The PDK used here is ASAP7 with modified .lib files: the timing, capacitance and power values were changed, while the .lef, .gds and wire RC files are unchanged. All results below are for the modified .lib, and differ from what the original PDK gives.

**config.mk**
```make
export PLATFORM = asap7
export DESIGN_NAME = branch_resolve_unit_flat
export DESIGN_NICKNAME = d
export VERILOG_FILES = /design/src/rtl/branch_resolve_unit_if.sv /design/src/rtl/branch_resolve_unit.sv /design/src/flat_wrapper.sv
export SDC_FILE = /design/constraint.sdc
export NUM_CORES = 1
export LEC_CHECK = 0
export BUFFER_PORTS_ARGS = -buffer_cell BUFx4_ASAP7_75t_R
export CAP_MARGIN = 10
export CORE_MARGIN = 0.5
export CORE_UTILIZATION = 50
export CORNER = WC
export DETAILED_ROUTE_END_ITERATION = 7
export PLACE_DENSITY_LB_ADDON = 0.2
export SKIP_LAST_GASP = 1
export SYNTH_ARGS = -nofsm -noshare
export SYNTH_HDL_FRONTEND = slang
export SYNTH_SLANG_ARGS = --single-unit
export WC_NLDM_LIB_FILES = /design/modified/asap7sc7p5t_AO_RVT_SS_nldm_211120.lib /design/modified/asap7sc7p5t_INVBUF_RVT_SS_nldm_220122.lib /design/modified/asap7sc7p5t_OA_RVT_SS_nldm_211120.lib /design/modified/asap7sc7p5t_SIMPLE_RVT_SS_nldm_211120.lib /design/modified/asap7sc7p5t_SEQ_RVT_SS_nldm_220123.lib
```
**constraint.sdc**
```tcl
# times in ps, capacitances in fF
create_clock -name i_clk -period 840 [get_ports i_clk]
set_input_delay 210 -clock i_clk [delete_from_list [all_inputs] [get_ports i_clk]]
set_output_delay 210 -clock i_clk [all_outputs]
set_load 5 [all_outputs]
```
**src/rtl/branch_resolve_unit_if.sv**
```systemverilog
// Fetch-to-EX branch bus: prediction push, EX resolve, and flush/redirect/training/perf outputs.
// master = pipeline side driving pushes and resolves; slave = branch_resolve_unit.
interface branch_resolve_unit_if #(
  parameter int PC_W  = 32,
  parameter int CNT_W = 32
);
  logic             i_push_valid;
  logic [PC_W-1:0]  i_push_pc;
  logic             i_push_pred_taken;
  logic [PC_W-1:0]  i_push_pred_target;
  logic             o_push_ready;

  logic             i_res_valid;
  logic [PC_W-1:0]  i_res_pc;
  logic             i_res_taken;
  logic [PC_W-1:0]  i_res_target;

  logic             o_flush;
  logic [PC_W-1:0]  o_redirect_pc;
  logic             o_update_valid;
  logic             o_update_taken;
  logic             o_error;
  logic [CNT_W-1:0] o_branch_cnt;
  logic [CNT_W-1:0] o_mispredict_cnt;

  modport master (
    output i_push_valid, i_push_pc, i_push_pred_taken, i_push_pred_target,
    output i_res_valid, i_res_pc, i_res_taken, i_res_target,
    input  o_push_ready, o_flush, o_redirect_pc, o_update_valid, o_update_taken,
    input  o_error, o_branch_cnt, o_mispredict_cnt
  );

  modport slave (
    input  i_push_valid, i_push_pc, i_push_pred_taken, i_push_pred_target,
    input  i_res_valid, i_res_pc, i_res_taken, i_res_target,
    output o_push_ready, o_flush, o_redirect_pc, o_update_valid, o_update_taken,
    output o_error, o_branch_cnt, o_mispredict_cnt
  );
endinterface

```
**src/rtl/branch_resolve_unit.sv**
```systemverilog
// Queues fetch predictions and checks them at EX; flush/redirect/update registered 1 cycle after resolve.
// Push stalls when full (unless popping) and during FLUSH; perf counters exist only with `BR_PERF_CNT_EN.
module branch_resolve_unit #(
  parameter int DEPTH = 4,
  parameter int PC_W  = 32,
  parameter int CNT_W = 32
) (
  input  logic                 i_clk,
  input  logic                 i_rst_n,
  branch_resolve_unit_if.slave bus
);
  localparam int PTR_W = $clog2(DEPTH);
  localparam int OCC_W = $clog2(DEPTH + 1);
  localparam logic [OCC_W-1:0] OCC_FULL = OCC_W'(DEPTH);

  typedef struct packed {
    logic [PC_W-1:0] pc;
    logic            pred_taken;
    logic [PC_W-1:0] pred_target;
  } pred_t;

  typedef enum logic {
    ST_RUN   = 1'b0,
    ST_FLUSH = 1'b1
  } state_t;

  state_t           state_q, state_d;
  pred_t            mem_q [DEPTH];
  logic [PTR_W-1:0] rd_ptr_q, wr_ptr_q;
  logic [OCC_W-1:0] occ_q;

  pred_t            head;
  logic             q_empty, q_full;
  logic             res_acc, push_rdy;
  logic             pop, push, mispredict, err_cause;
  logic [PC_W-1:0]  redirect_d;

  logic             flush_q;
  logic [PC_W-1:0]  redirect_q;
  logic             upd_vld_q, upd_taken_q, error_q;

  assign head    = mem_q[rd_ptr_q];
  assign q_empty = (occ_q == '0);
  assign q_full  = (occ_q == OCC_FULL);

  always_ff @(posedge i_clk) begin
    if (!i_rst_n) state_q <= ST_RUN;
    else          state_q <= state_d;
  end

  always_comb begin
    state_d = state_q;
    case (state_q)
      ST_RUN:   if (mispredict) state_d = ST_FLUSH;
      ST_FLUSH: state_d = ST_RUN;
      default:  state_d = ST_RUN;
    endcase
  end

  // Resolves and pushes in FLUSH belong to the wrong path, so both are shut off there.
  always_comb begin
    res_acc  = 1'b0;
    push_rdy = 1'b0;
    case (state_q)
      ST_RUN: begin
        res_acc  = bus.i_res_valid;
        push_rdy = ~q_full | (bus.i_res_valid & ~q_empty);
      end
      default: ;
    endcase
  end

  // An empty-queue resolve has no prediction to trust, so it always redirects.
  assign pop        = res_acc & ~q_empty;
  assign mispredict = res_acc & (q_empty
                    | (head.pred_taken != bus.i_res_taken)
                    | (bus.i_res_taken & (head.pred_target != bus.i_res_target)));
  assign err_cause  = res_acc & (q_empty | (head.pc != bus.i_res_pc));
  assign push       = bus.i_push_valid & push_rdy & ~mispredict;
  assign redirect_d = bus.i_res_taken ? bus.i_res_target : bus.i_res_pc + PC_W'(4);

  always_ff @(posedge i_clk) begin
    if (!i_rst_n || mispredict) begin
      rd_ptr_q <= '0;
      wr_ptr_q <= '0;
      occ_q    <= '0;
    end else begin
      if (pop)  rd_ptr_q <= rd_ptr_q + PTR_W'(1);
      if (push) wr_ptr_q <= wr_ptr_q + PTR_W'(1);
      case ({push, pop})
        2'b10:   occ_q <= occ_q + OCC_W'(1);
        2'b01:   occ_q <= occ_q - OCC_W'(1);
        default: ;
      endcase
    end
  end

  always_ff @(posedge i_clk) begin
    if (push) begin
      mem_q[wr_ptr_q] <= '{pc:          bus.i_push_pc,
                           pred_taken:  bus.i_push_pred_taken,
                           pred_target: bus.i_push_pred_target};
    end
  end

  always_ff @(posedge i_clk) begin
    if (!i_rst_n) begin
      flush_q     <= 1'b0;
      redirect_q  <= '0;
      upd_vld_q   <= 1'b0;
      upd_taken_q <= 1'b0;
      error_q     <= 1'b0;
    end else begin
      flush_q     <= mispredict;
      if (mispredict) redirect_q <= redirect_d;
      upd_vld_q   <= res_acc;
      upd_taken_q <= res_acc & bus.i_res_taken;
      if (err_cause) error_q <= 1'b1;
    end
  end

`ifdef BR_PERF_CNT_EN
  logic [CNT_W-1:0] branch_cnt_q, mispredict_cnt_q;

  always_ff @(posedge i_clk) begin
    if (!i_rst_n) begin
      branch_cnt_q     <= '0;
      mispredict_cnt_q <= '0;
    end else begin
      if (res_acc)    branch_cnt_q     <= branch_cnt_q + CNT_W'(1);
      if (mispredict) mispredict_cnt_q <= mispredict_cnt_q + CNT_W'(1);
    end
  end

  assign bus.o_branch_cnt     = branch_cnt_q;
  assign bus.o_mispredict_cnt = mispredict_cnt_q;
`else
  assign bus.o_branch_cnt     = '0;
  assign bus.o_mispredict_cnt = '0;
`endif

  assign bus.o_push_ready   = push_rdy;
  assign bus.o_flush        = flush_q;
  assign bus.o_redirect_pc  = redirect_q;
  assign bus.o_update_valid = upd_vld_q;
  assign bus.o_update_taken = upd_taken_q;
  assign bus.o_error        = error_q;
endmodule

```
**src/flat_wrapper.sv**
```systemverilog
// flat-port wrapper written by rule: the top's interface ports become plain ports
module branch_resolve_unit_flat 
#(
  parameter int DEPTH = 4,
  parameter int PC_W  = 32,
  parameter int CNT_W = 32
)
  (i_clk, i_rst_n, bus_i_push_valid, bus_i_push_pc, bus_i_push_pred_taken, bus_i_push_pred_target, bus_i_res_valid, bus_i_res_pc, bus_i_res_taken, bus_i_res_target, bus_o_push_ready, bus_o_flush, bus_o_redirect_pc, bus_o_update_valid, bus_o_update_taken, bus_o_error, bus_o_branch_cnt, bus_o_mispredict_cnt);
  branch_resolve_unit_if #(.PC_W(PC_W), .CNT_W(CNT_W)) bus_i ();
  input  logic i_clk;
  input  logic i_rst_n;
  input wire logic [$bits(bus_i.i_push_valid)-1:0] bus_i_push_valid;
  input wire logic [$bits(bus_i.i_push_pc)-1:0] bus_i_push_pc;
  input wire logic [$bits(bus_i.i_push_pred_taken)-1:0] bus_i_push_pred_taken;
  input wire logic [$bits(bus_i.i_push_pred_target)-1:0] bus_i_push_pred_target;
  input wire logic [$bits(bus_i.i_res_valid)-1:0] bus_i_res_valid;
  input wire logic [$bits(bus_i.i_res_pc)-1:0] bus_i_res_pc;
  input wire logic [$bits(bus_i.i_res_taken)-1:0] bus_i_res_taken;
  input wire logic [$bits(bus_i.i_res_target)-1:0] bus_i_res_target;
  output wire logic [$bits(bus_i.o_push_ready)-1:0] bus_o_push_ready;
  output wire logic [$bits(bus_i.o_flush)-1:0] bus_o_flush;
  output wire logic [$bits(bus_i.o_redirect_pc)-1:0] bus_o_redirect_pc;
  output wire logic [$bits(bus_i.o_update_valid)-1:0] bus_o_update_valid;
  output wire logic [$bits(bus_i.o_update_taken)-1:0] bus_o_update_taken;
  output wire logic [$bits(bus_i.o_error)-1:0] bus_o_error;
  output wire logic [$bits(bus_i.o_branch_cnt)-1:0] bus_o_branch_cnt;
  output wire logic [$bits(bus_i.o_mispredict_cnt)-1:0] bus_o_mispredict_cnt;
  assign bus_i.i_push_valid = bus_i_push_valid;
  assign bus_i.i_push_pc = bus_i_push_pc;
  assign bus_i.i_push_pred_taken = bus_i_push_pred_taken;
  assign bus_i.i_push_pred_target = bus_i_push_pred_target;
  assign bus_i.i_res_valid = bus_i_res_valid;
  assign bus_i.i_res_pc = bus_i_res_pc;
  assign bus_i.i_res_taken = bus_i_res_taken;
  assign bus_i.i_res_target = bus_i_res_target;
  assign bus_o_push_ready = bus_i.o_push_ready;
  assign bus_o_flush = bus_i.o_flush;
  assign bus_o_redirect_pc = bus_i.o_redirect_pc;
  assign bus_o_update_valid = bus_i.o_update_valid;
  assign bus_o_update_taken = bus_i.o_update_taken;
  assign bus_o_error = bus_i.o_error;
  assign bus_o_branch_cnt = bus_i.o_branch_cnt;
  assign bus_o_mispredict_cnt = bus_i.o_mispredict_cnt;
  branch_resolve_unit #(.DEPTH(DEPTH), .PC_W(PC_W), .CNT_W(CNT_W)) u_core (.i_clk(i_clk), .i_rst_n(i_rst_n), .bus(bus_i));
endmodule
```
**asap7_excerpts/config.mk**
```make
# Excerpt of asap7/config.mk
# The design's config.mk overrides what is set with ?=.
export DONT_USE_CELLS          = *x1p*_ASAP7* *xp*_ASAP7*
export DONT_USE_CELLS          += SDF* ICG*
export IO_PLACER_H             ?= M4
export IO_PLACER_V             ?= M5
export PLACE_DENSITY ?= 0.60
export MIN_ROUTING_LAYER       ?= M2
export MIN_CLK_ROUTING_LAYER   ?= M4
export MAX_ROUTING_LAYER       ?= M7
```
**asap7_excerpts/tech.lef**
```lef
# Excerpt of asap7/lef/asap7_tech_1x_201209.lef
LAYER M2
  TYPE ROUTING ;
  DIRECTION HORIZONTAL ;
  WIDTH 0.018 ;
  PITCH 0.045 0.036 ;
END M2
LAYER M3
  TYPE ROUTING ;
  DIRECTION VERTICAL ;
  PITCH 0.036 ;
  WIDTH 0.018 ;
END M3
LAYER M4
  TYPE ROUTING ;
  DIRECTION HORIZONTAL ;
  PITCH 0.048 ;
  WIDTH 0.024 ;
END M4
LAYER M5
  TYPE ROUTING ;
  DIRECTION VERTICAL ;
  PITCH 0.048 ;
  WIDTH 0.024 ;
END M5
LAYER M6
  TYPE ROUTING ;
  DIRECTION HORIZONTAL ;
  PITCH 0.064 ;
  WIDTH 0.032 ;
END M6
LAYER M7
  TYPE ROUTING ;
  DIRECTION VERTICAL ;
  PITCH 0.064 ;
  WIDTH 0.032 ;
  TYPE ROUTING ;
  DIRECTION VERTICAL ;
END M7
# Excerpt of asap7/lef/asap7sc7p5t_28_R_1x_220121a.lef
SITE asap7sc7p5t
  CLASS CORE ;
  SIZE 0.054 BY 0.270 ;
END asap7sc7p5t
```
**asap7_excerpts/setRC.tcl**
```tcl
# Excerpt of asap7/setRC.tcl
# kohm/um and fF/um, for estimates until the routed wires are extracted.
set_layer_rc -layer M2 -resistance 4.62311E-02 -capacitance 1.84542E-01
set_layer_rc -layer M3 -resistance 3.63251E-02 -capacitance 1.53955E-01
set_layer_rc -layer M4 -resistance 2.03083E-02 -capacitance 1.89434E-01
set_layer_rc -layer M5 -resistance 1.93005E-02 -capacitance 1.71593E-01
set_layer_rc -layer M6 -resistance 1.18619E-02 -capacitance 1.76146E-01
set_layer_rc -layer M7 -resistance 1.25311E-02 -capacitance 1.47030E-01
set_wire_rc -signal -resistance 3.23151E-02 -capacitance 1.73323E-01
set_wire_rc -clock -resistance 5.13971E-02 -capacitance 1.44549E-01
```
**asap7_excerpts/modified/cells.lib**
```liberty
/* Modified .lib (not the original ASAP7 values) */
/* An excerpt, not the whole library; the values are the modified ones that the flow read. It holds,
   for a selection of cell families, the type with the most instances after synthesis of the first
   run. It also covers part of the worst setup path after synthesis of the first run. Some of that
   path's arcs have their delay table, with only the index points near the path's slews and loads.
   Where several tables fit an arc's edges, the slowest sets its delay; tables that set no delay on
   this path are left out. The other tables are samples, cut to their first index points. All files
   have the units and conditions of the first. Everything else is left out. */
/* /design/modified/asap7sc7p5t_AO_RVT_SS_nldm_211120.lib (modified) */
library (asap7sc7p5t_AO_RVT_SS_nldm_211120) {
  delay_model : table_lookup;
  capacitive_load_unit (1,ff);
  leakage_power_unit : "1pW";
  time_unit : "1ps";
  voltage_unit : "1V";
  nom_voltage : 0.63;
  lu_table_template (delay_template_7x7_x1) {
    variable_1 : input_net_transition;
    variable_2 : total_output_net_capacitance;
  }
  cell (AO21x1_ASAP7_75t_R) {
    area : 0.08748;
    leakage_power () {
      value : 1196.68;
    }
    pin (Y) {
      direction : output;
      function : "(A1 * A2) + (B)";
      timing () {
        related_pin : "A2";
        timing_sense : positive_unate;
        timing_type : combinational;
        cell_fall (delay_template_7x7_x1) {
          index_1 ("5, 10, 20");
          index_2 ("0.72, 1.44");
          values ( \
            "24.9513, 28.9285", \
            "25.9377, 29.9272", \
            "28.4502, 32.4304" \
          );
        }
      }
    }
    pin (A1) {
      direction : input;
      capacitance : 0.432185;
    }
    pin (A2) {
      direction : input;
      capacitance : 0.443732;
    }
    pin (B) {
      direction : input;
      capacitance : 0.444478;
    }
  }
  cell (AO32x1_ASAP7_75t_R) {
    area : 0.11664;
    pin (Y) {
      direction : output;
      function : "(A1 * A2 * A3) + (B1 * B2)";
      timing () {
        related_pin : "A3";
        timing_sense : positive_unate;
        timing_type : combinational;
        when : "(A1 * A2 * B1 * !B2)";
        cell_fall (delay_template_7x7_x1) {
          index_1 ("10, 20, 40");
          index_2 ("0.72, 1.44");
          values ( \
            "39.9731, 44.5884", \
            "42.1773, 46.7808", \
            "46.5485, 51.1575" \
          );
        }
      }
    }
    pin (A1) {
      direction : input;
      capacitance : 0.392262;
    }
    pin (A2) {
      direction : input;
      capacitance : 0.321597;
    }
    pin (A3) {
      direction : input;
      capacitance : 0.362169;
    }
    pin (B1) {
      direction : input;
      capacitance : 0.348929;
    }
    pin (B2) {
      direction : input;
      capacitance : 0.313399;
    }
  }
}
/* /design/modified/asap7sc7p5t_INVBUF_RVT_SS_nldm_220122.lib (modified) */
library (asap7sc7p5t_INVBUF_RVT_SS_nldm_211120) {
  lu_table_template (delay_template_7x7_x1) {
    variable_1 : input_net_transition;
    variable_2 : total_output_net_capacitance;
  }
  cell (BUFx2_ASAP7_75t_R) {
    area : 0.0729;
    leakage_power () {
      value : 1244.69;
    }
    pin (Y) {
      direction : output;
      function : "A";
      timing () {
        related_pin : "A";
        timing_sense : positive_unate;
        timing_type : combinational;
        cell_fall (delay_template_7x7_x1) {
          index_1 ("10, 20");
          index_2 ("1.44, 2.88");
          values ( \
            "17.6053, 20.3846", \
            "19.775, 22.5642" \
          );
        }
      }
    }
    pin (A) {
      direction : input;
      capacitance : 0.491305;
    }
  }
  cell (INVx1_ASAP7_75t_R) {
    area : 0.04374;
    leakage_power () {
      value : 671.8;
    }
    pin (Y) {
      direction : output;
      function : "!A";
      timing () {
        related_pin : "A";
        timing_sense : negative_unate;
        timing_type : combinational;
        cell_rise (delay_template_7x7_x1) {
          index_1 ("5, 10, 20");
          index_2 ("0.72, 1.44, 2.88");
          values ( \
            "7.94882, 11.6986, 19.103", \
            "9.3644, 13.1401, 20.5529", \
            "12.168, 16.023, 23.4525" \
          );
        }
      }
    }
    pin (A) {
      direction : input;
      capacitance : 0.44565;
    }
  }
}
/* /design/modified/asap7sc7p5t_OA_RVT_SS_nldm_211120.lib (modified) */
library (asap7sc7p5t_OA_RVT_SS_nldm_211120) {
  lu_table_template (delay_template_7x7_x1) {
    variable_1 : input_net_transition;
    variable_2 : total_output_net_capacitance;
  }
  power_lut_template (power_template_7x7_x1) {
    variable_1 : input_transition_time;
    variable_2 : total_output_net_capacitance;
  }
  cell (OA21x2_ASAP7_75t_R) {
    area : 0.10206;
    leakage_power () {
      value : 1796.89;
    }
    pin (Y) {
      direction : output;
      function : "(A1 * B) + (A2 * B)";
      timing () {
        related_pin : "A1";
        timing_sense : positive_unate;
        timing_type : combinational;
        cell_rise (delay_template_7x7_x1) {
          index_1 ("5, 10, 20");
          index_2 ("1.44, 2.88, 5.76");
          values ( \
            "25.0638, 29.8796, 38.2851", \
            "26.3346, 31.157, 39.5653", \
            "29.2, 33.9995, 42.4141" \
          );
        }
      }
      internal_power () {
        related_pin : "B";
        when : "(!A1 * A2)";
        rise_power (power_template_7x7_x1) {
          index_1 ("5, 10, 20");
          index_2 ("1.44, 2.88, 5.76");
          values ( \
            "0.173444, 0.181063, 0.188162", \
            "0.171017, 0.178368, 0.185589", \
            "0.166919, 0.173575, 0.180786" \
          );
        }
      }
    }
    pin (A1) {
      direction : input;
      capacitance : 0.461705;
    }
    pin (A2) {
      direction : input;
      capacitance : 0.488632;
    }
    pin (B) {
      direction : input;
      capacitance : 0.478447;
    }
  }
}
/* /design/modified/asap7sc7p5t_SIMPLE_RVT_SS_nldm_211120.lib (modified) */
library (asap7sc7p5t_SIMPLE_RVT_SS_nldm_211120) {
  lu_table_template (delay_template_7x7_x1) {
    variable_1 : input_net_transition;
    variable_2 : total_output_net_capacitance;
  }
  power_lut_template (power_template_7x7_x1) {
    variable_1 : input_transition_time;
    variable_2 : total_output_net_capacitance;
  }
  cell (AND2x2_ASAP7_75t_R) {
    area : 0.08748;
    leakage_power () {
      value : 1084.06;
    }
    pin (Y) {
      direction : output;
      function : "(A * B)";
    }
    pin (A) {
      direction : input;
      capacitance : 0.496721;
    }
    pin (B) {
      direction : input;
      capacitance : 0.544331;
    }
  }
  cell (AND3x1_ASAP7_75t_R) {
    area : 0.08748;
    pin (Y) {
      direction : output;
      function : "(A * B * C)";
      timing () {
        related_pin : "B";
        timing_sense : positive_unate;
        timing_type : combinational;
        cell_rise (delay_template_7x7_x1) {
          index_1 ("20, 40");
          index_2 ("1.44, 2.88, 5.76");
          values ( \
            "34.5889, 42.7928, 57.9664", \
            "38.3376, 46.5285, 61.7222" \
          );
        }
      }
    }
    pin (A) {
      direction : input;
      capacitance : 0.609021;
    }
    pin (B) {
      direction : input;
      capacitance : 0.567358;
    }
    pin (C) {
      direction : input;
      capacitance : 0.566481;
    }
  }
  cell (AND5x2_ASAP7_75t_R) {
    area : 0.2916;
    pin (Y) {
      direction : output;
      function : "(A * B * C * D * E)";
      timing () {
        related_pin : "E";
        timing_sense : positive_unate;
        timing_type : combinational;
        cell_rise (delay_template_7x7_x1) {
          index_1 ("40, 80, 160");
          index_2 ("5.76, 11.52");
          values ( \
            "64.9882, 81.5072", \
            "69.9293, 86.5496", \
            "77.011, 93.8512" \
          );
        }
      }
    }
    pin (A) {
      direction : input;
      capacitance : 1.0332;
    }
    pin (B) {
      direction : input;
      capacitance : 0.982464;
    }
    pin (C) {
      direction : input;
      capacitance : 1.01267;
    }
    pin (D) {
      direction : input;
      capacitance : 0.979003;
    }
    pin (E) {
      direction : input;
      capacitance : 0.963558;
    }
  }
  cell (NAND2x1_ASAP7_75t_R) {
    area : 0.08748;
    leakage_power () {
      value : 785.323;
    }
    pin (Y) {
      direction : output;
      function : "(!A) + (!B)";
      timing () {
        related_pin : "B";
        timing_sense : negative_unate;
        timing_type : combinational;
        cell_fall (delay_template_7x7_x1) {
          index_1 ("10, 20");
          index_2 ("0.72, 1.44");
          values ( \
            "9.84023, 12.8024", \
            "12.5601, 15.9355" \
          );
        }
      }
      internal_power () {
        related_pin : "B";
        rise_power (power_template_7x7_x1) {
          index_1 ("5, 10");
          index_2 ("0.72, 1.44");
          values ( \
            "0.179607, 0.185225", \
            "0.172231, 0.179265" \
          );
        }
      }
    }
    pin (A) {
      direction : input;
      capacitance : 0.813911;
    }
    pin (B) {
      direction : input;
      capacitance : 0.813511;
    }
  }
  cell (NOR3x1_ASAP7_75t_R) {
    area : 0.16038;
    leakage_power () {
      value : 1573.59;
    }
    pin (Y) {
      direction : output;
      function : "(!A * !B * !C)";
      timing () {
        related_pin : "A";
        timing_sense : negative_unate;
        timing_type : combinational;
        cell_rise (delay_template_7x7_x1) {
          index_1 ("5, 10, 20");
          index_2 ("0.72, 1.44, 2.88");
          values ( \
            "12.3677, 16.6533, 24.9868", \
            "13.3162, 17.6483, 26.0269", \
            "15.6307, 19.8426, 28.3141" \
          );
        }
      }
    }
    pin (A) {
      direction : input;
      capacitance : 1.00169;
    }
    pin (B) {
      direction : input;
      capacitance : 0.970988;
    }
    pin (C) {
      direction : input;
      capacitance : 0.93444;
    }
  }
  cell (OR2x2_ASAP7_75t_R) {
    area : 0.08748;
    leakage_power () {
      value : 1706.12;
    }
    pin (Y) {
      direction : output;
      function : "(A) + (B)";
      timing () {
        related_pin : "A";
        timing_sense : positive_unate;
        timing_type : combinational;
        cell_rise (delay_template_7x7_x1) {
          index_1 ("5, 10, 20");
          index_2 ("1.44, 2.88, 5.76");
          values ( \
            "15.3727, 18.4997, 24.1592", \
            "16.4824, 19.6064, 25.2838", \
            "18.5851, 21.701, 27.3647" \
          );
        }
      }
    }
    pin (A) {
      direction : input;
      capacitance : 0.506146;
    }
    pin (B) {
      direction : input;
      capacitance : 0.520898;
    }
  }
  cell (TIELOx1_ASAP7_75t_R) {
    area : 0.04374;
    leakage_power () {
      value : 0.947412;
    }
    pin (L) {
      direction : output;
      function : "0";
    }
  }
  cell (XNOR2x1_ASAP7_75t_R) {
    area : 0.17496;
    pin (Y) {
      direction : output;
      function : "(A * B) + (!A * !B)";
      timing () {
        related_pin : "B";
        timing_sense : positive_unate;
        timing_type : combinational;
        when : "A";
        cell_fall (delay_template_7x7_x1) {
          index_1 ("5, 10, 20, 40");
          index_2 ("0.72, 1.44, 2.88");
          values ( \
            "19.459, 22.3151, 27.5044", \
            "20.8147, 23.6696, 28.8612", \
            "23.5668, 26.4247, 31.6074", \
            "28.6336, 31.4649, 36.6489" \
          );
        }
      }
    }
    pin (A) {
      direction : input;
      capacitance : 1.37917;
    }
    pin (B) {
      direction : input;
      capacitance : 1.3879;
    }
  }
  cell (XOR2x2_ASAP7_75t_R) {
    area : 0.16038;
    leakage_power () {
      value : 3094.04;
    }
    pin (Y) {
      direction : output;
      function : "(A * !B) + (!A * B)";
    }
    pin (A) {
      direction : input;
      capacitance : 0.838782;
    }
    pin (B) {
      direction : input;
      capacitance : 0.892144;
    }
  }
}
/* /design/modified/asap7sc7p5t_SEQ_RVT_SS_nldm_220123.lib (modified) */
library (asap7sc7p5t_SEQ_RVT_SS_nldm_220123) {
  lu_table_template (delay_template_7x7) {
    variable_1 : input_net_transition;
    variable_2 : total_output_net_capacitance;
  }
  power_lut_template (passive_power_template_7x1) {
    variable_1 : input_transition_time;
  }
  cell (DFFHQNx1_ASAP7_75t_R) {
    area : 0.2916;
    leakage_power () {
      value : 2613.04;
    }
    pin (QN) {
      direction : output;
      function : "IQN";
      timing () {
        related_pin : "CLK";
        timing_sense : non_unate;
        timing_type : rising_edge;
        cell_rise (delay_template_7x7) {
          index_1 ("5, 10, 20");
          index_2 ("0.72, 1.44, 2.88");
          values ( \
            "51.6701, 57.401, 66.7851", \
            "53.0254, 58.7524, 68.1409", \
            "55.7855, 61.5088, 70.8938" \
          );
        }
      }
    }
    pin (CLK) {
      direction : input;
      capacitance : 0.401974;
      internal_power () {
        when : "(!D * !QN)";
        fall_power (passive_power_template_7x1) {
          index_1 ("5, 10");
          values ( \
            "0.812344, 0.808558" \
          );
        }
      }
    }
    pin (D) {
      direction : input;
      capacitance : 0.472253;
    }
    ff (IQN,IQNN) {
      clocked_on : "CLK";
      next_state : "!D";
    }
  }
}
```
(results with the modified .lib)
Use of the excerpt's cells after synthesis of the first run
- instances and area (cell type ; number ; total area (sq um)):
    NAND2x1 ; 323 ; 28.256
    DFFHQNx1 ; 306 ; 89.230
    OA21x2 ; 274 ; 27.964
    BUFx2 ; 189 ; 13.778
    AO21x1 ; 119 ; 10.410
    AND2x2 ; 105 ; 9.185
    INVx1 ; 100 ; 4.374
    XOR2x2 ; 47 ; 7.538
    OR2x2 ; 37 ; 3.237
    AND3x1 ; 35 ; 3.062
    AO32x1 ; 32 ; 3.732
    NOR3x1 ; 24 ; 3.849
    XNOR2x1 ; 3 ; 0.525
    AND5x2 ; 2 ; 0.583
    TIELOx1 ; 1 ; 0.044
    other types (21) ; 228 ; 27.440
    all cells ; 1825 ; 233.207

Slew, load and delay along the worst setup path after synthesis of the first run
OpenSTA, ideal clock, no wires.
- path kind: input port to flip-flop
- input arrival: 210.0 ps
- arc by arc (cell type ; arc ; edge in and out ; input transition (ps) ; load capacitance (fF) ; arc delay (ps)):
    AND5x1 ; E->Y ; rise->rise ; 0.0 ; 3.24 ; 59.0
    AND5x2 ; E->Y ; rise->rise ; 47.9 ; 5.82 ; 66.1
    AND5x2 ; C->Y ; rise->rise ; 44.4 ; 4.85 ; 61.3
    AND3x1 ; B->Y ; rise->rise ; 39.1 ; 2.27 ; 42.9
    AND3x1 ; C->Y ; rise->rise ; 33.1 ; 1.44 ; 36.6
    AND2x2 ; B->Y ; rise->rise ; 24.0 ; 1.71 ; 28.1
    NAND2x1 ; B->Y ; rise->fall ; 16.3 ; 1.39 ; 14.6
    XNOR2x1 ; B->Y ; fall->fall ; 17.3 ; 0.44 ; 21.7
    AO21x1 ; A2->Y ; fall->fall ; 12.0 ; 0.36 ; 24.4
    AO32x1 ; A3->Y ; fall->fall ; 10.3 ; 0.49 ; 38.6
    BUFx2 ; A->Y ; fall->fall ; 14.5 ; 0.47 ; 16.7
- arrival: 620.1 ps
- required time: 834.5 ps
- setup slack: 214.4 ps

(results with the modified .lib)
==> impl_metrics.tcl, run 1 <==
set metrics [dict create \
    m2Wirelength_mm 2.14 \
    min_from "u_core.bus.o_redirect_pc[3]$_SDFFE_PN0P_" \
    ys_warn_count 1 \
    finalPower_mw 1.50 \
    detailed_place_hpwl_mm 3.53 \
    wl_per_cell_um 2.47 \
    grt_pass1_vias 13732 \
    synth-async-reset-ratio_pct 0 \
    cts_sinks 306 \
    netlist_instances 1825 \
    clock_latency_ps 72 \
    synth_xor_area_share_pct 5.18 \
    drc_errors 0 \
    final_common_cell "NAND2x1" \
    hold_path.class "reg2reg" \
    start_util_pct 50.7 \
    rows 79 \
    core_um2 460 \
    wl_m4_um 503 \
    worst_pin_slew_ps 322 \
    wl_m3_mm 2.29 \
    vdd_ir_drop_max_mv 2.67 \
    skew_ps 8.91 \
    area_growth_pct 6.90 \
    hold_viol 0 \
    ys_seq_area_share_pct 38.3 \
    syn_area_um2 233 \
    drive_gt1_share_pct 40.3 \
    synthAdderAreaFrac_pct 0 \
    antennaDiodeCount 0 \
    worstPathRequired_ps 890 \
    cellPowerDensity_nw_per_um2 6030 \
    drtAntennaViolNets 0 \
    path_max_fanout 90 \
    cts.path.max_buffers 3 \
    reg2reg_to "u_core.mem_q[1][26]$_DFFE_PP_" \
    nFillCells 2424 \
    tritoncts "done" \
    pin_count 235 \
    ys_seq_elements 306 \
    vias 15605 \
    violations "slew limit" \
    layout_common_cells "NAND2x1 (323), DFFHQNx1 (304), OA21x2 (274)" \
    relSlewSlack_pct -0.702 \
    period_needed_ps 744 \
    htree_levels 1 \
    viasPerCell 7.62 \
    critical_path_class "reg2reg" \
    cts_setup_buffers 0 \
    synth_comb_area_leader "simple AND/OR/NAND/NOR gates" \
    die_h_um 22.6 \
    ys.flop_type "DFFHQNx1" \
    wirelength_mm 5.07 \
    grt_pass1_wl_mm 7.64 \
    leakagePower_nw 2360 \
    synth_area_per_cell_um2 0.128 \
    worstPathArrival_ps 794 \
    dr.pass1.iters 4 \
    final-max-slew-violation-count 10 \
    crit_path_start_kind "flop" \
    end_kind "flop" \
    grt_max_degree 131 \
    cts_resized 0 \
    timing.fmax_mhz 1340 \
    io_buffers 170 \
    fin_crit_sh_pct 88.6 \
    gp_congestion 0.577 \
    drt_iter0_markers 276 \
    cts_hold_buf 0 \
    synth_compound_area_share_pct 23.5 \
    synthSimpleGateAreaFrac_pct 23.6 \
    numCtsBuffers 18 \
    whs_path_depth 2 \
    die_w_um 22.6 \
    grt_setup_unrepaired "false" \
    finalSetupViolations 0 \
    grt_usage_pct 11.7 \
    cts-root-buf "BUFx8" \
    grt.overflow.total 0 \
    hold_path_end "u_core.bus.o_redirect_pc[3]$_SDFFE_PN0P_" \
    finalSetupTns_ps 0 \
    finalNetCount 2012 \
    highest_layer "M5" \
    regToRegSetupSlack_ps 96 \
    clkTransAtPathRegs_ps 13 \
    status "finished with violations" \
    reg2reg_depth 12 \
    maxCapViolCount 0 \
    synth_cell_types 36 \
    die_area_um2 511 \
]
-- per-layer routing --
| layer | vias to the layer above | GRT usage [%] |
|---|---|---|
| M1 | 6027 | - |
| M2 | 8574 | 30.9 |
| M3 | 850 | 22.1 |
| M4 | 154 | 2.48 |
| M5 | 0 | 2.17 |
| M6 | 0 | 0 |
| M7 | - | 0 |
-- flip-flops by register name, summed over array words and instances (netlist names), named ones only --
register / cells
u_core.bus.o_update_taken: 1
u_core.state_q: 1
u_core.bus.o_error: 1
u_core.bus.o_redirect_pc: 32
u_core.occ_q: 3
u_core.bus.o_update_valid: 1
u_core.wr_ptr_q: 2
u_core.bus.o_flush: 1
u_core.mem_q: 260
u_core.rd_ptr_q: 2
-- area by class of cell --
| cell class | instances | area [µm²] | share of cell area (%) |
|---|---|---|---|
| inverter | 101 | 4.46 | 1.79 |
| sequential | 306 | 89.3 | 35.8 |
| tap | 158 | 4.61 | 1.85 |
| timing repair buffer | 187 | 19.4 | 7.77 |
| clock inverter | 10 | 0.773 | 0.310 |
| tie | 64 | 2.80 | 1.12 |
| multi-input combinational | 1200 | 122 | 48.9 |
| clock buffer | 22 | 6.18 | 2.48 |
-- critical path, cell delays in order (launching register included) --
cell and delay, ps:
DFFHQNx3 80, BUFx3 44, AND2x2 63, AO21x1 35, AND3x1 22, OR4x1 35, OR5x1 45, OR5x1 46
OA211x2 55, OR4x1 71, BUFx6f 35, NAND2x1 36, OA21x2 31
-- synthesized netlist by cell type, types with 2 or more instances --
| library cell | number | area [µm²] |
|---|---|---|
| XOR2x2 | 47 | 7.54 |
| OA21x2 | 274 | 28.0 |
| OR3x1 | 6 | 0.525 |
| DFFHQNx1 | 306 | 89.2 |
| AND3x1 | 35 | 3.06 |
| AND2x2 | 105 | 9.19 |
| AO21x1 | 119 | 10.4 |
| NAND2x1 | 323 | 28.3 |
| AO32x1 | 32 | 3.73 |
| BUFx6f | 15 | 2.19 |
| BUFx2 | 189 | 13.8 |
| OAI22x1 | 2 | 0.292 |
| AND5x1 | 3 | 0.350 |
| AOI21x1 | 16 | 1.87 |
| XNOR2x1 | 3 | 0.525 |
| OR4x1 | 25 | 2.55 |
| BUFx3 | 9 | 0.787 |
| NOR2x1 | 21 | 1.84 |
| OR5x1 | 7 | 0.816 |
| NOR3x1 | 24 | 3.85 |
| INVx1 | 100 | 4.37 |
| AO221x1 | 5 | 0.729 |
| OAI21x1 | 29 | 3.38 |
| BUFx12f | 3 | 0.787 |
| AND5x2 | 2 | 0.583 |
| XNOR2x2 | 25 | 4.01 |
| OA211x2 | 50 | 5.83 |
| AND4x1 | 6 | 0.612 |
| OR2x2 | 37 | 3.24 |
-- cell families (layout without fill, tap and decap cells) --
logic type / count (synthesis) / in the layout
AND/OR/NAND/NOR: 595 / 595
AO/OA/AOI/OAI: 530 / 530
buffers and inverters: 318 / 320
flip-flops: 306 / 306
XOR/XNOR: 75 / 75
other: 1 / 64
-- metrics by stage --
step | hold slack, ps | utilization, % | setup slack [ps] | cells | area, µm²
floorplan | 71.3 | - | 214 | 1888 | 236
global placement | 70.5 | 52.7 | 169 | 2016 | 242
detailed placement | 70.9 | 52.7 | 165 | 2016 | 242
CTS | 70.9 | 54.2 | 167 | 2048 | 249
global route | 72.9 | 54.2 | 104 | 2048 | 249
finish | 70.5 | 54.2 | 96.0 | 2048 | 249
-- worst max-delay path by stage --
stage | endpoint | slack (ps) | depth (start not counted)
2_1_floorplan | u_core.bus.o_redirect_pc[31]$_SDFFE_PN0P_ | 214 | 11
3_3_place_gp | u_core.mem_q[0][38]$_DFFE_PP_ | 169 | 12
3_5_place_dp | u_core.mem_q[0][36]$_DFFE_PP_ | 165 | 12
4_1_cts | u_core.mem_q[0][18]$_DFFE_PP_ | 167 | 12
5_1_grt | u_core.mem_q[2][21]$_DFFE_PP_ | 104 | 12
6_report | u_core.mem_q[1][26]$_DFFE_PP_ | 96 | 12
-- report_power, final --
group          total [mW]  internal (mW)  leakage (nW)  switching, mW
Sequential          0.844          0.805           817         0.0380
Combinational       0.360          0.247          1440          0.112
Clock               0.299          0.189          98.8          0.110
No activity file was read; power rests on OpenSTA's default activity.
==> run 2: changes to the inputs <==
Settings changed: ABC_AREA set to 1, PLACE_DENSITY set to 0.81, PLACE_DENSITY_LB_ADDON 0.2 to unset.
(results with the modified .lib)
==> run 2 against run 1 <==
Effect of this change: the flow now finishes without violations; clock power increased by 1%; critical path depth up 2; flip-flop and latch count unchanged; register-to-register slack gained 13 ps; largest power group unchanged.
==> impl_metrics.tcl, run 2 <==
set metrics [dict create \
    grt_usage_pct 11.5 \
    wl_per_cell_um 2.27 \
    clock_latency_ps 73 \
    synth_top_area_share_pct 35.3 \
    hold_viol 0 \
    vdd_ir_drop_max_mv 3.10 \
    dr.pass1.iters 4 \
    intPower_mw 1.27 \
    pin_count 235 \
    vias 17317 \
    regToRegSetupSlack_ps 108 \
    highest_layer "M6" \
    synth_cell_types 31 \
    power_frac_seq_pct 56.6 \
    clkTransAtPathRegs_ps 13 \
    antennaDiodeCount 0 \
    worstPathArrival_ps 785 \
    timing.final.ws_setup_ps 108 \
    viasPerCell 7.38 \
    critical_path_class "reg2reg" \
    fin_crit_sh_pct 87.1 \
    min_from "u_core.bus.o_redirect_pc[30]$_SDFFE_PN0P_" \
    largest_reg_flops 260 \
    area_growth_pct 6.91 \
    placed_cells 2315 \
    cts_resized 0 \
    final_common_cell "DFFHQNx1" \
    drc_errors 0 \
    path_max_fanout 113 \
    synth-async-reset-ratio_pct 0 \
    final-max-slew-violation-count 0 \
    grt_pass1_vias 15905 \
    synth_area_leader_cell "DFFHQNx1" \
    ys_warn_count 1 \
    grt_pass1_wl_mm 8.22 \
    status "finished clean" \
    tritoncts "done" \
    grt_max_degree 114 \
    p_sw_share_pct 18.4 \
    wl_m3_mm 2.59 \
    finalSetupTns_ps 0 \
    grt.overflow.total 0 \
    place_ws_ps 178 \
    drive_gt1_share_pct 27.0 \
    cellPowerDensity_nw_per_um2 5790 \
    hold_path_end "u_core.bus.o_redirect_pc[30]$_SDFFE_PN0P_" \
    io_buffers 170 \
    numCtsBuffers 18 \
    cts_setup_buffers 0 \
    post-route-util_pct 53.8 \
    cts_hold_buf 0 \
    cts_sinks 306 \
    synthTopCellsByArea "DFFHQNx1 (35%), NOR2x1 (8.8%), NAND2x1 (8.7%)" \
    finalNetCount 2303 \
    end_kind "flop" \
    leakagePower_nw 2550 \
    skew_ps 9.04 \
    worstPathRequired_ps 893 \
    layout_common_cells "DFFHQNx1 (304), NOR2x1 (255), NAND2x1 (252)" \
    yosysMostFrequentCell "DFFHQNx1" \
    pwr-share-clk_pct 19.4 \
    power_switching_mw 0.288 \
    cts.path.max_buffers 3 \
    fin_cells 2346 \
    m2Wirelength_mm 2.00 \
    die_w_um 23.5 \
    drtAntennaViolNets 0 \
    gp_congestion 0.594 \
    finalSetupViolations 0 \
    reg2reg_to "u_core.mem_q[2][24]$_DFFE_PP_" \
    relSlewSlack_pct 10.3 \
    netlist_instances 2109 \
    ys_seq_elements 306 \
    cts-root-buf "BUFx8" \
    synth_area_per_cell_um2 0.120 \
    whs_path_depth 1 \
    regMostFlops "u_core.mem_q" \
    wirelength_mm 5.32 \
    rows 83 \
    grt_setup_unrepaired "false" \
    ys_seq_area_share_pct 35.3 \
    synth_common_cells "DFFHQNx1 (306), NOR2x1 (255), NAND2x1 (252), INVx1 (213), OA21x2 (211)" \
    maxCapViolCount 0 \
    start_util_pct 50.3 \
    core_um2 502 \
    wl_m4_um 520 \
    ys.flop_type "DFFHQNx1" \
    hold_path.class "reg2reg" \
    htree_levels 1 \
    crit_path_start_kind "flop" \
    whs_ps 56.0 \
    syn_area_um2 253 \
    drt_iter0_markers 347 \
    period_needed_ps 732 \
    power_frac_comb_pct 24.0 \
    worst_pin_slew_ps 287 \
    detailed_place_hpwl_mm 3.88 \
    die_h_um 23.5 \
    reg2reg_depth 14 \
    timing.fmax_mhz 1370 \
    die_area_um2 551 \
]
==> run 2: cell types whose count changed after synthesis, moves of 31 or more <==
cell / before / now
OA211x2: 50 / 0
AOI21x1: 16 / 65
AND2x2: 105 / 29
NOR2x1: 21 / 255
OAI22x1: 2 / 45
AO21x1: 119 / 162
OA21x2: 274 / 211
NAND2x1: 323 / 252
OR2x2: 37 / 71
INVx1: 100 / 213
OAI21x1: 29 / 134
OR3x1: 6 / 37
==> run 2: kinds of logic (layout without fill, tap and decap cells) <==
| logic type | Yosys count | in the layout | share of synthesized area, % |
|---|---|---|---|
| other | 1 | 64 | 0.0173 |
| AOI/OAI and AO/OA | 652 | 652 | 27.5 |
| DFF | 306 | 306 | 35.3 |
| buffers and inverters | 428 | 436 | 10.6 |
| xor gates and xnor gates | 46 | 46 | 2.92 |
| and+or+nand+nor | 676 | 676 | 23.6 |
==> run 2: layout make-up <==
cell class              count  area [µm²]
well taps                 166        4.84
repair buffers            189        19.5
inverters                 216        9.56
tie cells                  64        2.80
fillers                  2493         232
clock buffers              23        6.36
clock inverters             8        1.05
flip-flops and latches    306        89.3
multi-input cells        1374         137
==> run 2: how the worst max path moves through the flow <==
stage	endpoint	slack, ps	start	depth (start not counted)
after CTS	u_core.mem_q[1][52]$_DFFE_PP_	176	flop	15
final	u_core.mem_q[2][24]$_DFFE_PP_	108	flop	14
after global routing	u_core.mem_q[2][24]$_DFFE_PP_	99	flop	14
after global placement	u_core.mem_q[1][14]$_DFFE_PP_	191	flop	14
after floorplan	u_core.bus.o_redirect_pc[28]$_SDFFE_PN0P_	326	bus_i_res_pc[3]	10
after detailed placement	u_core.mem_q[1][14]$_DFFE_PP_	178	flop	14
==> run 2: critical path, stage by stage (launching register included) <==
cell	delay, ps
DFFHQNx3	72
BUFx3	59
BUFx6f	49
NOR2x1	50
OAI21x1	24
AOI21x1	18
OAI22x1	21
NOR2x1	18
NAND2x1	23
NOR2x1	19
AOI21x1	31
OR3x1	29
OR3x1	59
BUFx6f	39
OA21x2	55
==> run 2: per-stage QoR <==
stage	power, mW	instance area [µm²]
2_1_floorplan	1.23	255
3_3_place_gp	1.27	263
3_5_place_dp	1.27	263
4_1_cts	1.57	270
5_1_grt	1.59	270
6_report	1.56	270
==> run 2: power by group through the flow <==
stage	combinational [mW]	sequential [mW]	clock, mW
global route	0.390	0.890	0.314
global placement	0.369	0.897	0
finish	0.375	0.886	0.303
floorplan	0.332	0.893	0
detailed placement	0.373	0.898	0
CTS	0.375	0.887	0.305
==> run 2: layer usage <==
metal / up-vias / track usage [%]
M1: 6792 / -
M2: 9392 / 26.8
M3: 955 / 23.8
M4: 174 / 2.62
M5: 4 / 2.86
M6: 0 / 0
M7: - / 0
==> run 3: changes to the inputs <==
Settings changed: ABC_AREA 1 to unset.
(results with the modified .lib)
==> run 3 against run 2 <==
Effect of this change: power down 4.3%; fmax up 5.9%; non-clock buffer count down 2; setup slack better by 41 ps; global-route usage down 0.22 points; die area down 7.4%; critical endpoint is now u_core.mem_q[2][63]$_DFFE_PP_.
==> impl_metrics.tcl, run 3 (synthesis gave the netlist of run 1 again) <==
set metrics [dict create \
    status "finished clean" \
    regMostFlops "u_core.mem_q" \
    grt.overflow.total 0 \
    die_area_um2 511 \
    area_growth_pct 6.79 \
    detailed_place_hpwl_mm 3.50 \
    reg2reg_to "u_core.mem_q[2][63]$_DFFE_PP_" \
    worstPathArrival_ps 742 \
    start_util_pct 50.7 \
    grt_pass1_vias 13738 \
    post-route-util_pct 54.2 \
    grt_max_degree 99 \
    layout_common_cells "NAND2x1 (323), DFFHQNx1 (304), OA21x2 (274)" \
    finalSetupViolations 0 \
    worst_pin_slew_ps 234 \
    critical_path_class "reg2reg" \
    maxCapViolCount 0 \
    crit_path_start_kind "flop" \
    numCtsBuffers 18 \
    finalSetupTns_ps 0 \
    grt_usage_pct 11.3 \
    skew_ps 7.50 \
    htree_levels 1 \
    fin_crit_sh_pct 82.2 \
    clock_latency_ps 71 \
    finalNetCount 2012 \
    cts.path.max_buffers 3 \
    final_common_cell "NAND2x1" \
    hold_path.class "reg2reg" \
    drtAntennaViolNets 0 \
    drt_iter0_markers 324 \
    pin_count 235 \
    cts_sinks 306 \
    drive_gt1_share_pct 40.3 \
    io_buffers 170 \
    vdd_ir_drop_max_mv 3.05 \
    hold_viol 0 \
    die_w_um 22.6 \
    dr.pass1.iters 4 \
    period_needed_ps 691 \
    antennaDiodeCount 0 \
    cts-root-buf "BUFx8" \
    setup.worst_path.end "u_core.mem_q[2][63]$_DFFE_PP_" \
    vias 15613 \
    path_max_fanout 93 \
    wl_per_cell_um 2.40 \
    worstPathRequired_ps 891 \
    die_h_um 22.6 \
    cts_resized 0 \
    wirelength_mm 4.91 \
    min_from "u_core.bus.o_redirect_pc[19]$_SDFFE_PN0P_" \
    regToRegSetupSlack_ps 149 \
    fin_cells 2047 \
    cts_hold_buf 0 \
    relSlewSlack_pct 26.7 \
    core_um2 460 \
    drc_errors 0 \
    grt_pass1_wl_mm 7.37 \
    viasPerCell 7.63 \
    gp_congestion 0.564 \
    cts_setup_buffers 0 \
    clkTransAtPathRegs_ps 14 \
    tritoncts "done" \
    final-max-slew-violation-count 0 \
    cellPowerDensity_nw_per_um2 6010 \
    timing.fmax_mhz 1450 \
    grt_setup_unrepaired "false" \
    rows 79 \
    largest_reg_flops 260 \
    end_kind "flop" \
    placed_cells 2016 \
    reg2reg_depth 13 \
    leakagePower_nw 2350 \
]
==> run 3: changes by cell type in the layout (fill, tap and decap cells not counted), sizes merged, moves of 31 or more <==
cell / delta
OA211: +50
OR3: -31
OR2: -34
NAND2: +71
OAI21: -105
NOR2: -234
AOI21: -49
INV: -112
OAI22: -43
OA21: +63
AND2: +76
AO21: -53
==> run 3: where the power goes <==
part           leakage (nW)  internal (mW)  switching (mW)
logic                  1430          0.246           0.111
registers               817          0.805          0.0383
clock network          97.3          0.184           0.109
total                  2350           1.24           0.259
==> run 3: area by class of cell <==
| type | instances | area, µm² |
|---|---|---|
| tie cells | 64 | 2.80 |
| fillers | 2217 | 211 |
| inverters | 101 | 4.46 |
| repair buffers | 187 | 19.1 |
| flip-flops and latches | 306 | 89.3 |
| multi-input cells | 1200 | 122 |
| clock buffers | 21 | 6.01 |
| well taps | 158 | 4.61 |
| clock inverters | 10 | 0.977 |
==> run 3: per-layer routing <==
layer	up-vias	GRT usage, %	wire [µm]
M6	0	0	0
M2	8437	27.5	1840
M1	6027	-	-
M4	181	2.66	590
M3	964	21.7	2250
M5	4	3.51	228
M7	-	0	0
==> run 3: worst min-delay path by stage <==
stage	depth (start not counted)	endpoint
after floorplan	2	u_core.mem_q[3][31]$_DFFE_PP_
after global placement	2	u_core.bus.o_redirect_pc[16]$_SDFFE_PN0P_
after detailed placement	2	u_core.bus.o_redirect_pc[19]$_SDFFE_PN0P_
after CTS	2	u_core.bus.o_redirect_pc[19]$_SDFFE_PN0P_
after global routing	2	u_core.bus.o_redirect_pc[25]$_SDFFE_PN0P_
final	2	u_core.bus.o_redirect_pc[19]$_SDFFE_PN0P_
==> run 3: stage by stage <==
| stage | power [mW] | hold slack, ps | setup WS (ps) | instance area (µm²) |
|---|---|---|---|---|
| floorplan | 1.17 | 71.3 | 214 | 236 |
| global placement | 1.21 | 70.3 | 159 | 242 |
| detailed placement | 1.21 | 70.7 | 157 | 242 |
| CTS | 1.50 | 70.8 | 153 | 249 |
| global route | 1.52 | 73.6 | 117 | 249 |
| finish | 1.50 | 70.5 | 149 | 249 |
==> run 3: critical path, cell delays in order, from the launching register on <==
cell	delay (ps)
DFFHQNx3	69
BUFx3	82
BUFx6f	61
AND2x2	42
AOI21x1	10
AO21x1	30
XNOR2x2	33
NAND2x1	11
OR5x1	43
OA211x2	54
OR4x1	39
BUFx3	59
NAND2x1	42
OA21x2	32
